`src/rtl/pipe_pkg.sv`:
```
// Shared pipeline-control definitions: stall encodings, exception codes and
// the controller state type. Imported by the stage registers as well.
package pipe_pkg;

   // Per-stage stall bit meaning
   localparam logic Stop   = 1'b1;
   localparam logic NoStop = 1'b0;

   // Stall vector encodings: bit0 PC .. bit5 WB
   localparam logic [5:0] STALL_NONE = 6'b000000;
   localparam logic [5:0] STALL_ID   = 6'b000111;
   localparam logic [5:0] STALL_EX   = 6'b001111;
   localparam logic [5:0] STALL_MEM  = 6'b011111;

   // Exception type that returns to the saved EPC instead of the vector
   localparam logic [31:0] EXC_ERET = 32'h0000_000e;

   typedef enum logic [0:0] {
      RUN     = 1'b0,
      EX_WAIT = 1'b1
   } ctrl_state_e;

   // True when the MEM-stage exception is a return-from-exception
   function automatic logic is_eret(input logic [31:0] excptype);
      return (excptype == EXC_ERET);
   endfunction

endpackage

```
`src/rtl/pipe_ctrl_sat_counter.sv`:
```
// Saturating up-counter with enable and synchronous clear.
module sat_counter #(
   parameter int W = 32
) (
   input  logic         clk,
   input  logic         clr_i,
   input  logic         en_i,
   output logic [W-1:0] cnt_o
);

   localparam logic [W-1:0] ONE = {{(W-1){1'b0}}, 1'b1};

   logic [W-1:0] cnt_q;
   logic [W-1:0] cnt_d;

   // Next count: clear wins, then increment unless already at all-ones
   always_comb begin
      cnt_d = cnt_q;
      if (clr_i) begin
         cnt_d = '0;
      end else if (en_i && (cnt_q != {W{1'b1}})) begin
         cnt_d = cnt_q + ONE;
      end else begin
         cnt_d = cnt_q;
      end
   end

   // Count register
   always_ff @(posedge clk) begin
      cnt_q <= cnt_d;
   end

   assign cnt_o = cnt_q;

endmodule

```
`src/rtl/pipe_ctrl.sv`:
```
// Central pipeline controller: stall vector, multi-cycle EX sequencing with
// watchdog, exception/ERET flush and redirect, stall-cycle performance counter.
// Control outputs are combinational so ID_EX can form a bubble in the same cycle.
module pipe_ctrl
   import pipe_pkg::*;
#(
   parameter logic [31:0] EXC_VECTOR = 32'h0000_0040,
   parameter int          EX_TIMEOUT = 64,   // must be >= 2
   parameter int          CNT_W      = 32
) (
   input  logic             clk,
   input  logic             rst,
   input  logic             stallreq_id_i,
   input  logic             ex_start_i,
   input  logic             ex_done_i,
   input  logic             stallreq_mem_i,
   input  logic [31:0]      excptype_i,
   input  logic [31:0]      epc_i,
   output logic [5:0]       stall_o,
   output logic             flush_o,
   output logic [31:0]      new_pc_o,
   output logic             ex_abort_o,
   output logic             timeout_o,
   output logic [CNT_W-1:0] stall_cnt_o
);

   localparam int              WAIT_W    = $clog2(EX_TIMEOUT);
   localparam logic [WAIT_W-1:0] WAIT_LAST = WAIT_W'(EX_TIMEOUT - 1);
   localparam logic [WAIT_W-1:0] WAIT_ONE  = {{(WAIT_W-1){1'b0}}, 1'b1};

   ctrl_state_e       state_q, state_d;
   logic [WAIT_W-1:0] wait_q, wait_d;

   logic        exc_s;
   logic [5:0]  stall_s;
   logic        flush_s;
   logic [31:0] new_pc_s;
   logic        abort_s;
   logic        timeout_s;

   assign exc_s = (excptype_i != 32'h0000_0000);

   // Next state, wait counter and control outputs, in priority order:
   // exception > watchdog > mem stall > EX wait > ID stall
   always_comb begin
      state_d   = state_q;
      wait_d    = wait_q;
      stall_s   = STALL_NONE;
      flush_s   = 1'b0;
      new_pc_s  = 32'h0000_0000;
      abort_s   = 1'b0;
      timeout_s = 1'b0;
      if (rst) begin
         // Outputs stay at zero; an in-flight op is dropped without abort
         state_d = RUN;
         wait_d  = '0;
      end else if (exc_s) begin
         flush_s  = 1'b1;
         new_pc_s = is_eret(excptype_i) ? epc_i : EXC_VECTOR;
         abort_s  = (state_q == EX_WAIT);
         state_d  = RUN;
         wait_d   = '0;
      end else begin
         case (state_q)
            RUN: begin
               wait_d = '0;
               if (ex_start_i) begin
                  // Op is accepted even under a mem stall; the stall vector
                  // just reflects the stronger mem request this cycle
                  state_d = EX_WAIT;
                  stall_s = stallreq_mem_i ? STALL_MEM : STALL_EX;
               end else if (stallreq_mem_i) begin
                  stall_s = STALL_MEM;
               end else if (stallreq_id_i) begin
                  stall_s = STALL_ID;
               end else begin
                  stall_s = STALL_NONE;
               end
            end
            EX_WAIT: begin
               if (ex_done_i) begin
                  // Done pulse is consumed even if mem is stalling
                  state_d = RUN;
                  wait_d  = '0;
                  stall_s = stallreq_mem_i ? STALL_MEM : STALL_NONE;
               end else if (wait_q == WAIT_LAST) begin
                  timeout_s = 1'b1;
                  abort_s   = 1'b1;
                  flush_s   = 1'b1;
                  new_pc_s  = EXC_VECTOR;
                  state_d   = RUN;
                  wait_d    = '0;
               end else if (stallreq_mem_i) begin
                  // Watchdog time does not elapse while memory holds the pipe
                  stall_s = STALL_MEM;
                  wait_d  = wait_q;
               end else begin
                  stall_s = STALL_EX;
                  wait_d  = wait_q + WAIT_ONE;
               end
            end
            default: begin
               state_d = RUN;
               wait_d  = '0;
            end
         endcase
      end
   end

   // State and watchdog counter registers
   always_ff @(posedge clk) begin
      if (rst) begin
         state_q <= RUN;
         wait_q  <= '0;
      end else begin
         state_q <= state_d;
         wait_q  <= wait_d;
      end
   end

   sat_counter #(.W(CNT_W)) u_stall_cnt (
      .clk   (clk),
      .clr_i (rst),
      .en_i  (stall_s != STALL_NONE),
      .cnt_o (stall_cnt_o)
   );

   assign stall_o    = stall_s;
   assign flush_o    = flush_s;
   assign new_pc_o   = new_pc_s;
   assign ex_abort_o = abort_s;
   assign timeout_o  = timeout_s;

endmodule

```
`config.mk`:
```
export PLATFORM = ihp-sg13g2
export DESIGN_NAME = pipe_ctrl
export DESIGN_NICKNAME = d
export VERILOG_FILES = /design/src/rtl/pipe_pkg.sv /design/src/rtl/pipe_ctrl_sat_counter.sv /design/src/rtl/pipe_ctrl.sv
export SDC_FILE = /design/constraint.sdc
export NUM_CORES = 1
export LEC_CHECK = 0
export BUFFER_PORTS_ARGS = -buffer_cell sg13g2_buf_2
export CAP_MARGIN = 20
export CORE_ASPECT_RATIO = 1.1
export CORE_MARGIN = 20
export CORE_UTILIZATION = 40
export CTS_BUF_LIST = sg13g2_buf_8
export CTS_CLUSTER_SIZE = 7
export DETAILED_ROUTE_END_ITERATION = 8
export PLACE_DENSITY = 0.72
export REMOVE_ABC_BUFFERS = 1
export SLEW_MARGIN = 20
export SYNTH_ARGS = -nofsm -noshare
export SYNTH_HDL_FRONTEND = slang
export SYNTH_SLANG_ARGS = --single-unit
```
`constraint.sdc`:
```
create_clock -name clk -period 1.4 [get_ports clk]
set_input_delay 0.28 -clock clk [delete_from_list [all_inputs] [get_ports clk]]
set_output_delay 0.28 -clock clk [all_outputs]
set_load 0.1 [all_outputs]
```
After elaboration in Yosys (flattened, before gate mapping)
Cells that the tools add are included.
{"block": "classes", "bitwise_logic": 1, "eq_ne": 4, "n_reduce_logical": 4, "mux": 33, "add_sub_neg": 2}
{"cell": "32-bit 2-to-1 mux", "n": 3}
{"cell": "32-bit by 1-bit adder with 32-bit output, second input constant", "n": 1}
{"cell": "32-bit by 4-bit == test with 1-bit output, second input constant", "n": 1}
{"cell": "32-bit != test, second input constant", "n": 1}
{"cell": "32-bit nonzero test", "n": 1}
{"cell": "5-bit 2-to-1 mux", "n": 6}
{"cell": "6-bit 2-to-1 mux", "n": 5}
{"cell": "6-bit one-hot mux with 2 select lines", "n": 2}
{"cell": "7-bit 2-to-1 mux", "n": 3}
{"cell": "1-bit 2-to-1 mux", "n": 12}
{"cell": "6-bit by 1-bit adder with 6-bit output, second input constant", "n": 1}
{"cell": "6-bit == test, second input constant", "n": 1}
{"cell": "6-bit nonzero test", "n": 1}
{"cell": "4-bit by 3-bit != test with 1-bit output, second input constant", "n": 1}
{"cell": "3-bit 2-to-1 mux", "n": 1}
{"cell": "1-bit one-hot mux with 2 select lines", "n": 1}
{"cell": "2-bit OR reduction", "n": 1}
{"cell": "1-bit logical AND", "n": 1}
{"cell": "1-bit NOT", "n": 1}
{"block": "totals", "regBits": 39, "in_bits": 70, "output_inout_bits": 73}

Logic depth before layout (Yosys ltp)
Gate-level depths: netlist of the first run.
{"block": "logic_depth", "ltp_word": 8, "ltp_mapped": 8}

Cells and area by module
Synthesis of the first run repeated with hierarchy kept, for this count alone.
{"block": "hier_totals", "hier_cells": 332, "area_unflattened_um2": 4931.5}
{"module": "sat_counter", "n_inst": 1, "cells_per_inst": 205, "area_per_inst_um2": 3253.2}
{"module": "pipe_ctrl", "n_inst": 1, "cells_per_inst": 127, "area_per_inst_um2": 1678.3}

Worst setup path before layout of the first run
Ideal clock, no wire load.
{"block": "synth_path", "path_type": "input to output", "startpoint": "input port excptype_i[25]", "endpoint": "output port stall_o[3]", "t_arrival_ns": 1.925, "path_stages": 6, "path_slack_ns": -0.805, "cell_sequence": "nor4_1 -> nand4_1 -> or2_1 -> nor3_1 -> inv_1 -> nor3_1"}
{"block": "synth_between", "elab_chain_cells": 3}
{"element": "from (decl)", "line_no": "pipe_ctrl.sv:17", "source": "input logic [31:0] excptype_i,"}
{"element": "32-bit nonzero test", "line_no": "pipe_ctrl.sv:41", "source": "assign exc_s = (excptype_i != 32'h0000_0000);"}
{"element": "6-bit 2-to-1 mux", "line_no": "pipe_ctrl.sv:57", "source": "end else if (exc_s) begin"}
{"element": "6-bit 2-to-1 mux", "line_no": "pipe_ctrl.sv:53", "source": "if (rst) begin"}
{"element": "to (decl)", "line_no": "pipe_ctrl.sv:19", "source": "output logic [5:0] stall_o,"}
Every way passes these cells.

Final worst setup path of the first run
{"block": "layout_path", "startpoint": "input port excptype_i[13]", "endpoint": "output port stall_o[4]"}
Same word-level chain as after synthesis.

==> metrics.md, run 1 <==
| Metric | Value |
|---|---|
| Status | complete, but fails checks |
| Violated checks | negative setup slack |
| Final setup TNS | -17,670 ps |
| Flop pwr share | 0.615 |
| Critical Path AT | 1480 ps |
| #FFs+latches synth | 39 |
| Metal4 GRT Util | 0.00609 |
| Clock root cell | buf_8 |
| # clock sinks | 39 |
| Logic gate share of total power | 0.073 |
| Die Ht | 155 um |
| Worst skew pair latency | 170 ps |
| DRT Metal2 WL | 8720 um |
| Metal3 GRT Util | 0.166 |
| Tap cell instance count | 0 |
| Fin crit share | 1.26 |
| Setup Crit Path Kind | in -> out |
| Overflow after GRT | 0 |
| Total CTS buffers | 9 |
| Setup-failing EPs final | 78 |
| Simple-gate share of the synthesized area | 0.399 |
| Mapped Avg Cell Area | 14.6 um^2 |
| CTS Hold Bufs | 0 |
| Final Hold Viols | 0 |
| Fraction of layout cells with a size suffix above 1 | 0.435 |
| Largest family of logic cells by synthesized area | simple AND/OR/NAND/NOR gates |
| Placed inst area | 0.00825 mm^2 |
| Initial cell density of the core | 0.421 |
| Slew headroom | 0.906 |
| RSZ-0062 raised after global routing | true |
| Final Critical Period | 1760 ps |
| Critical Path Source Type | input pin |
| Via density | 5.76 |
| DRC | 0 |
| Final instance area | 0.00975 mm^2 |
| Worst Slack Setup Final | -362 ps |
| Ys Warns | 1 |
| Netlist Area Pre-Place | 0.00478 mm^2 |
| Die ar. | 0.0223 mm^2 |
| TritonCTS clock tree | built |
| Die W | 144 um |
| GPL Wtd Cong | 0.663 |
| DR WL Metal3 | 8380 um |
| Gr usage total | 0.106 |
| Hold Path Class | reg -> reg |
| Clock transition at the registers of the reported paths | 30 ps |
| Largest net degree at the start of global routing | 9 |
| Clk_skew | 3.29 ps |
| Internal power | 2070 uW |
| Routed vias | 3,548 |
| Row cnt | 29 |
| Netlist cell types | 35 |
| IO Pins | 143 |
| Vias in the first global route | 3,373 |
| Clock power frac | 0.312 |
| First-pass GRT wire length | 25,900 um |
| Switching Fraction | 0.157 |
| Most used routing layer | Metal2 |
| Final ANT Viol Nets | 0 |
| DRT iter0 DRCs | 304 |
| PD cells | 252 mW/mm^2 |
| Number of H-tree levels | 3 |
| Req. time, crit path | 1120 ps |
| WL per Instance | 29.9 um |
| Longest Clk Path Bufs | 2 |
| Post-synthesis xor/xnor area fraction | 0.00911 |
| GR Metal2 Demand/Resource | 0.267 |
| Psw | 385 uW |
| Antenna violations before repair | 0 |
| Layout Area Growth over Synthesis | 104% |
| 1st-pass router iterations | 5 |
| Max cap viols | 0 |
| Diode count | 0 |
| Drt total wl | 18,400 um |
| Max-fanout violation count | 0 |
| Port buffer count | 141 |
| Crit end category | output pin |
| VDD IR max | 0.00285 V |
| Measured slew at the worst slew-check pin | 235 ps |
| Mux share of post-synthesis cell area | 0.0835 |
| Count of pins over their slew limit | 0 |
| Fmax | 0.568 GHz |
| Core area | 0.0114 mm^2 |
| Nets | 687 |
| Leakage power total | 0.236 uW |
| Part of the Yosys area used for sequential elements | 0.400 |
| DP HPWL | 12,700 um |
| Metal4 wire len | 1310 um |
| Compound-Gate Fraction of Synth Area | 0.0527 |
| Cells after Synth | 328 |
| CP Max Fanout | 3 |
cells by family (layout without fill, tap and decap cells):
group | after synthesis | after routing
AOI/OAI and AO/OA | 26 | 26
xor gates and xnor gates | 3 | 3
buffers and inverters | 36 | 286
DFF | 39 | 39
muxes | 22 | 22
other | 2 | 40
and+or+nand+nor | 200 | 200
timing repair:
item	in CTS	in global routing
pin swaps	53	43
resized for setup	98	47
setup buffers	33	26
endpoints found under the setup margin	70	79
gates cloned	0	0
cells in the mapped netlist, drive strengths merged:
library cell,instances,share of area
or2,2,0.0042
inv,18,0.020
xnor2,2,0.0061
dfrbpq,39,0.40
nand2,8,0.013
nand3b,1,0.0027
a21oi,12,0.023
and2,37,0.070
nor2b,20,0.038
a22oi,1,0.0023
and4,7,0.021
and3,4,0.011
nand2b,3,0.0057
buf,18,0.033
o21ai,10,0.019
nand3,19,0.036
nor3,19,0.038
nor4,12,0.032
nor2,42,0.065
a21o,1,0.0027
mux2,22,0.083
or4,3,0.0091
a221oi,2,0.0061
tiehi,1,0.0015
nand4,18,0.041
or3,5,0.013
tielo,1,0.0015
xor2,1,0.0030
worst max-delay path: stages:
cell     delay (ps)
buf_2            70
nor4_2          170
nand4_1         190
or2_1           190
buf_2           100
nor3_2          110
buf_1           110
and3_2          160
buf_16          100
per-layer routing:
layer   up-vias  share of wire
Metal5        -         0.0021
Metal4       11          0.071
Metal3      191           0.45
Metal2     1629           0.47
Metal1     1717              -
metrics by stage:
stage | instances | total power, uW | setup slack (ps) | hold slack [ps] | utilization
after CTS | 599 | 2450 | -231 | 321 | 0.810
after detailed placement | 566 | 1670 | -412 | 303 | 0.726
final | 616 | 2450 | -362 | 318 | 0.858
after global routing | 616 | 2530 | -403 | 335 | 0.858
after floorplan | 348 | 1560 | -1810 | 279 | -
after global placement | 566 | 1660 | -353 | 298 | 0.726
flip-flops by register name, indices dropped and copies added (netlist names):
| name | cells |
|---|---|
| state_q | 1 |
| u_stall_cnt.cnt_o | 32 |
| wait_q | 6 |
layout by cell type, fill, tap and decap left out, drive strengths merged, types with 18 or more instances in the layout:
| cell | instances |
|---|---|
| tiehi | 39 |
| nand3 | 19 |
| inv | 19 |
| nor2 | 42 |
| nand4 | 18 |
| buf | 267 |
| nor3 | 19 |
| and2 | 37 |
| nor2b | 20 |
| dfrbpq | 39 |
| mux2 | 22 |
final cells by class:
class                   count  area [um^2]
fillers                   363         1610
tie cells                  40          290
multi-input cells         251         2910
flip-flops and latches     39         1920
repair buffers            258         4310
clock inverters             1         5.44
inverters                  18          114
clock buffers               9          212
worst paths after layout:
| check | to | slack, ps | from | depth (start not counted) |
|---|---|---|---|---|
| worst max register to register | u_stall_cnt.cnt_o[18] | -130 | u_stall_cnt.cnt_o[5] | 10 |
| worst max-delay path | stall_o[4] | -360 | excptype_i[13] | 9 |
| worst min register to register | u_stall_cnt.cnt_o[31] | 320 | u_stall_cnt.cnt_o[31] | 2 |
| worst min-delay path | u_stall_cnt.cnt_o[31] | 320 | u_stall_cnt.cnt_o[31] | 2 |
power by group through the flow:
stage / clock network [uW] / registers (uW) / logic [uW]
2_1_floorplan: 0 / 1520 / 40.7
3_3_place_gp: 0 / 1520 / 141
3_5_place_dp: 0 / 1520 / 146
4_1_cts: 781 / 1510 / 158
5_1_grt: 830 / 1510 / 191
6_report: 766 / 1510 / 179
Note: power is estimated with default switching activity, not from simulation.
==> run 2: changes to the inputs <==
--- a/config.mk
+++ b/config.mk
@@ -15,6 +15,7 @@
 export DETAILED_ROUTE_END_ITERATION = 8
 export PLACE_DENSITY = 0.72
 export REMOVE_ABC_BUFFERS = 1
+export SKIP_LAST_GASP = 1
 export SLEW_MARGIN = 20
 export SYNTH_ARGS = -nofsm -noshare
 export SYNTH_HDL_FRONTEND = slang
==> run 2 against run 1 <==
Net effect: the run still ends with negative setup slack unresolved; clock power increased by 0.5%; flip-flop and latch count is the same; global-route usage decreased by 0.23 points; routed wire length up 1.6%; count of clock-buffer cells in the layout is the same; combinational power increased by 8%; die area is the same; sequential power about the same; sequential share of layout area increased by 0.38 points; non-clock buffer count is 15 lower; cell area shrank 1.8%; critical path type unchanged; critical endpoint unchanged.
==> metrics.md, run 2 (synthesized netlist as in run 1, its figures left out) <==
| Metric | Value |
|---|---|
| Logic gate share of total power | 0.078 (+0.005) |
| Initial cell density of the core | 0.421 (unchanged) |
| Hold WS | 317 ps (-1.17 ps) |
| Fin crit share | 1.32 (+0.0575) |
| DP HPWL | 12,700 um (unchanged) |
| First-pass GRT wire length | 25,500 um (-1.6%) |
| Critical Path AT | 1560 ps (+80 ps) |
| Max FFs per register | 32 (unchanged) |
| Switching Fraction | 0.159 (+0.00202) |
| GPL Wtd Cong | 0.663 (unchanged) |
| Final Critical Period | 1840 ps (+80.6 ps) |
| Crit path buf inv count | 4 (unchanged) |
| Overflow after GRT | 0 (unchanged) |
| Clock power frac | 0.311 (about the same) |
| Fmax | 0.543 GHz (-4.4%) |
| IO Pins | 143 (unchanged) |
| Psw | 393 uW (+2.0%) |
| CP Max Fanout | 3 (unchanged) |
| PD cells | 258 mW/mm^2 (+2.6%) |
| Max cap viols | 0 (unchanged) |
| Setup-failing EPs final | 79 (+1.3%) |
| Flop pwr share | 0.610 (-0.005) |
| Longest Clk Path Bufs | 2 (unchanged) |
| Vias in the first global route | 3,376 (+0.089%) |
| TritonCTS clock tree | built |
| Measured slew at the worst slew-check pin | 316 ps (+80.9 ps) |
| WL per Instance | 31.2 um (+4.1%) |
| Placed inst area | 0.00825 mm^2 (unchanged) |
| Commonest non-fill, non-tap cell in the layout | buf_2 |
| DRC | 0 (unchanged) |
| Largest net degree at the start of global routing | 9 (unchanged) |
| Worst stage delay on the critical path | 190 ps (about the same) |
| Layout Area Growth over Synthesis | 100% |
| Die Ht | 155 um (unchanged) |
| R2R Setup Slk | -80 ps (+50 ps) |
| Max-fanout violation count | 0 (unchanged) |
| Drt total wl | 18,700 um (+1.6%) |
| Die ar. | 0.0223 mm^2 (unchanged) |
| Gr usage total | 0.104 (-0.00228) |
| Number of H-tree levels | 3 (unchanged) |
| Final instance area | 0.00958 mm^2 (-1.8%) |
| Port buffer count | 141 (unchanged) |
| Critical-path top delay cell | or2_1 |
| Nets | 672 (-2.2%) |
| Status | complete, but fails checks |
| Worst hold path stage count | 2 (unchanged) |
| Stages on worst setup path | 9 (unchanged) |
| Total CTS buffers | 9 (unchanged) |
| Most frequent cells in the layout | buf_2, buf_1, buf_16, tiehi, nor2_1 |
| Final ANT Viol Nets | 0 (unchanged) |
| Crit end category | output pin |
| Leakage power total | 0.242 uW (+2.7%) |
| Worst Slack Setup Final | -442 ps (-80.6 ps) |
| Via density | 5.79 (+0.56%) |
| DRT iter0 DRCs | 309 (+1.6%) |
| Clk_skew | 2.10 ps (-1.19 ps) |
| Req. time, crit path | 1120 ps (about the same) |
| VDD IR max | 0.00454 V (+60%) |
| Most used cell, CP | buf_2 |
| Routed vias | 3,481 (-1.9%) |
| Diode count | 0 (unchanged) |
| Violated checks | negative setup slack |
| Clock root cell | buf_8 |
| Worst path cell trace | buf_2 -> nor4_2 -> nand4_1 -> or2_1 -> buf_2 -> nor3_2 -> buf_2 -> and3_2 -> buf_16 |
| # clock sinks | 39 (unchanged) |
| 1st-pass router iterations | 4 (-1) |
| Internal power | 2080 uW (+0.49%) |
| Setup Crit Path Kind | in -> out |
| Row cnt | 29 (unchanged) |
| Count of pins over their slew limit | 0 (unchanged) |
| Slew headroom | 0.874 (-0.0323) |
| Critical Path Source Type | input pin |
| Family with the most delay on the worst path | simple AND/OR/NAND/NOR gates |
| Tap cell instance count | 0 (unchanged) |
| Clock transition at the registers of the reported paths | 30 ps (about the same) |
| Reg2Reg Depth | 10 (unchanged) |
| Final Hold Viols | 0 (unchanged) |
| Worst skew pair latency | 170 ps (about the same) |
| Die W | 144 um (unchanged) |
| Core area | 0.0114 mm^2 (unchanged) |
| Hold Path Class | reg -> reg |
| Antenna violations before repair | 0 (unchanged) |
| RSZ-0062 raised after global routing | true |
| Setup Slack @ Placement | -412 ps (unchanged) |
| Fraction of layout cells with a size suffix above 1 | 0.443 (+0.00753) |
-- run 2: power groups by stage --
stage | Sequential, uW | Combinational [uW] | Clock (uW)
2_1_floorplan | 1520 | 40.7 | 0
3_3_place_gp | 1520 | 141 | 0
6_report | 1510 | 193 | 770
4_1_cts | 1510 | 158 | 781
5_1_grt | 1510 | 204 | 829
3_5_place_dp | 1520 | 146 | 0
-- run 2: through the flow --
stage          instances  utilization  power, uW  TNS, ps
3_5_place_dp         566        0.726       1670   -22780
2_1_floorplan        348            -       1560   -60560
5_1_grt              601        0.843       2540   -20130
6_report             601        0.843       2470   -18480
3_3_place_gp         566        0.726       1660   -20220
4_1_cts              599        0.794       2450   -11290
-- run 2: final cells by class --
class	instances	area (um^2)
multi-input combinational	251	2900
fill	384	1790
timing repair buffer	243	4140
clock inverter	1	5.44
sequential	39	1920
clock buffer	9	212
tie	40	290
inverter	18	114
-- run 2: repair_timing --
action                     in CTS  in global routing
setup endpoints to repair      70                 79
setup buffers                  33                 13
gates resized for setup        72                 67
pin swaps                      49                 41
hold buffers                    0                  0
-- run 2: worst min-delay path: stages (launching register included) --
cell and delay [ps]:
dfrbpq_1 180, nor2b_1 60, nor3_1 40
-- run 2: per-layer routing --
metal   track usage  wire, um
Metal3        0.168      8420
Metal5            0         0
Metal2        0.255      9120
Metal4      0.00504      1210
-- run 2: path summary, 6_finish.rpt --
path	from	end
max reg2reg	u_stall_cnt.cnt_o[2]	u_stall_cnt.cnt_o[13]
max	excptype_i[31]	stall_o[4]
min reg2reg	wait_q[0]	wait_q[0]
min	wait_q[0]	wait_q[0]
==> run 3: changes to the inputs <==
--- a/config.mk
+++ b/config.mk
@@ -10,9 +10,10 @@
 export CORE_ASPECT_RATIO = 1.1
 export CORE_MARGIN = 20
 export CORE_UTILIZATION = 40
-export CTS_BUF_LIST = sg13g2_buf_8
+export CTS_BUF_LIST = sg13g2_buf_2 sg13g2_buf_4 sg13g2_buf_8
 export CTS_CLUSTER_SIZE = 7
 export DETAILED_ROUTE_END_ITERATION = 8
+export MAX_ROUTING_LAYER = Metal4
 export PLACE_DENSITY = 0.72
 export REMOVE_ABC_BUFFERS = 1
 export SKIP_LAST_GASP = 1
==> run 3 against run 2 <==
Net effect: the flow still finishes with violations (negative setup slack); cell area is 0.49% lower; final cell count is 1.3% higher; combinational power is 6% lower; register-to-register slack worse by 30 ps; count of clock-buffer cells in the layout stayed put; worst setup slack worse by 20 ps; critical endpoint is now new_pc_o[15]; largest cell class unchanged.
==> metrics.md, run 3 (synthesized netlist as in run 1, its figures left out) <==
| Metric | Value |
|---|---|
| Row cnt | 29 (unchanged) |
| Final Util | 0.839 (-0.00415) |
| Setup Slack @ Placement | -412 ps (unchanged) |
| PD cells | 228 mW/mm^2 (-12%) |
| Clk_skew | 4.76 ps (+2.66 ps) |
| Crit Reg-Reg Startpoint | u_stall_cnt.cnt_o[7] |
| Worst path cell trace | buf_2 -> nor4_2 -> nand4_1 -> or2_1 -> buf_1 -> nor3_2 -> buf_8 -> buf_2 -> and2_2 -> buf_16 |
| Routed vias | 3,445 (-1.0%) |
| RSZ-0062 raised after global routing | true |
| Core area | 0.0114 mm^2 (unchanged) |
| TritonCTS clock tree | built |
| Via density | 5.66 (-2.3%) |
| Die W | 144 um (unchanged) |
| Slew headroom | 0.873 (about the same) |
| Tap cell instance count | 0 (unchanged) |
| Fraction of layout cells with a size suffix above 1 | 0.442 (-0.000888) |
| Critical Path AT | 1580 ps (+20 ps) |
| Vias in the first global route | 3,375 (-0.030%) |
| 1st-pass router iterations | 4 (unchanged) |
| Number of H-tree levels | 3 (unchanged) |
| DRT iter0 DRCs | 288 (-6.8%) |
| Die ar. | 0.0223 mm^2 (unchanged) |
| Longest Clk Path Bufs | 2 (unchanged) |
| Layout Area Growth over Synthesis | 99.4% |
| Worst hold path startpoint | rst |
| Setup-failing EPs final | 78 (-1.3%) |
| Max FFs per register | 32 (unchanged) |
| Final ANT Viol Nets | 0 (unchanged) |
| Most used cell, CP | buf_2 |
| Status | complete, but fails checks |
| Fmax | 0.537 GHz (-1.1%) |
| Most frequent cells in the layout | buf_2, buf_1, buf_16, tiehi, dfrbpq_1 |
| Setup Crit Path Kind | in -> out |
| VDD IR max | 0.00218 V (-52%) |
| Die Ht | 155 um (unchanged) |
| Fin crit share | 1.33 (+0.0141) |
| Clock transition at the registers of the reported paths | 40 ps (about the same) |
| Violated checks | negative setup slack |
| Critical-path top delay cell | nand4_1 |
| DRC | 0 (unchanged) |
| Req. time, crit path | 1120 ps (about the same) |
| CP startpoint | excptype_i[30] |
| Largest net degree at the start of global routing | 9 (unchanged) |
| Worst hold path stage count | 3 (+1) |
| Worst stage delay on the critical path | 220 ps (+30 ps) |
| Crit path buf inv count | 5 (+1) |
| Final instance area | 0.00953 mm^2 (-0.49%) |
| Final Critical Period | 1860 ps (+19.8 ps) |
| Initial cell density of the core | 0.421 (unchanged) |
| # clock sinks | 39 (unchanged) |
| Worst skew pair latency | 230 ps (+60 ps) |
| Drt total wl | 17,700 um (-5.4%) |
| DP HPWL | 12,700 um (unchanged) |
| Max cap viols | 0 (unchanged) |
| Placed inst area | 0.00825 mm^2 (unchanged) |
| Measured slew at the worst slew-check pin | 318 ps (+2.13 ps) |
| GPL Wtd Cong | 0.841 (+27%) |
| Worst Slack Setup Final | -462 ps (-19.8 ps) |
| WL per Instance | 29.1 um (-6.6%) |
| Gr usage total | 0.144 (+0.0400) |
| Overflow after GRT | 0 (unchanged) |
| CP Max Fanout | 8 (+5) |
| Count of pins over their slew limit | 0 (unchanged) |
| Clock root cell | buf_4 |
| Antenna violations before repair | 0 (unchanged) |
| Hold Path Class | in -> reg |
| Stages on worst setup path | 10 (+1) |
| Total CTS buffers | 9 (unchanged) |
| Leakage power total | 0.241 uW (-0.53%) |
| Commonest non-fill, non-tap cell in the layout | buf_2 |
| Port buffer count | 141 (unchanged) |
| Final Hold Viols | 0 (unchanged) |
| First-pass GRT wire length | 25,200 um (-1.2%) |
| Diode count | 0 (unchanged) |
| Nets | 680 (+1.2%) |
| IO Pins | 143 (unchanged) |
| Critical Path Source Type | input pin |
| Family with the most delay on the worst path | simple AND/OR/NAND/NOR gates |
| Max-fanout violation count | 0 (unchanged) |
| Crit end category | output pin |
| Reg2Reg Depth | 8 (-2) |
run 3: changes by cell type in the layout (fill, tap and decap cells not counted):
cell     before  now
and3_1        2    3
and3_2        2    1
buf_1        67   75
buf_2       106  108
buf_4         3   13
buf_8        27   15
nand2_1       6    5
nand2_2       2    3
nor2_1       36   33
nor2_2        6    9
run 3: layout make-up:
class | instances | area [um^2]
fillers | 386 | 1830
repair buffers | 251 | 4160
tie cells | 40 | 290
inverters | 18 | 114
clock inverters | 1 | 5.44
multi-input cells | 251 | 2920
clock buffers | 9 | 131
flip-flops and latches | 39 | 1920
run 3: metal layers:
metal   global-route usage  vias up  wire length, um
Metal1                   -     1700                -
Metal2               0.253     1602             8800
Metal3               0.164      143             8100
Metal4             0.00798        0              843
Metal5                   -        -                0
run 3: path summary, 6_finish.rpt:
kind | to | slack [ps]
max reg2reg | u_stall_cnt.cnt_o[25] | -110
min reg2reg | wait_q[4] | 320
min | u_stall_cnt.cnt_o[27] | 300
max | new_pc_o[15] | -460
run 3: tightest hold or removal path: stages:
cell	delay, ps
buf_2	100
inv_1	40
and3_1	80
run 3: report_power, final:
group / internal [uW] / switching (uW) / total (uW)
clock: 238 / 251 / 489
sequential: 1500 / 0.00000000545 / 1500
combinational: 89.6 / 92.1 / 182
total: 1830 / 343 / 2170
run 3: stage by stage:
step	total power, uW	std cells	hold slack (ps)	TNS [ps]
6_report	2170	609	302	-20540
5_1_grt	2250	609	286	-22300
4_1_cts	2170	591	287	-9930
3_5_place_dp	1670	566	303	-22780
3_3_place_gp	1660	566	298	-20220
2_1_floorplan	1560	348	279	-60560
run 3: what timing repair did:
item	4_1_cts	5_1_grt
pin swaps	49	51
setup buffers	24	27
hold buffers	0	0
gates resized for setup	74	60
endpoints found under the setup margin	65	78
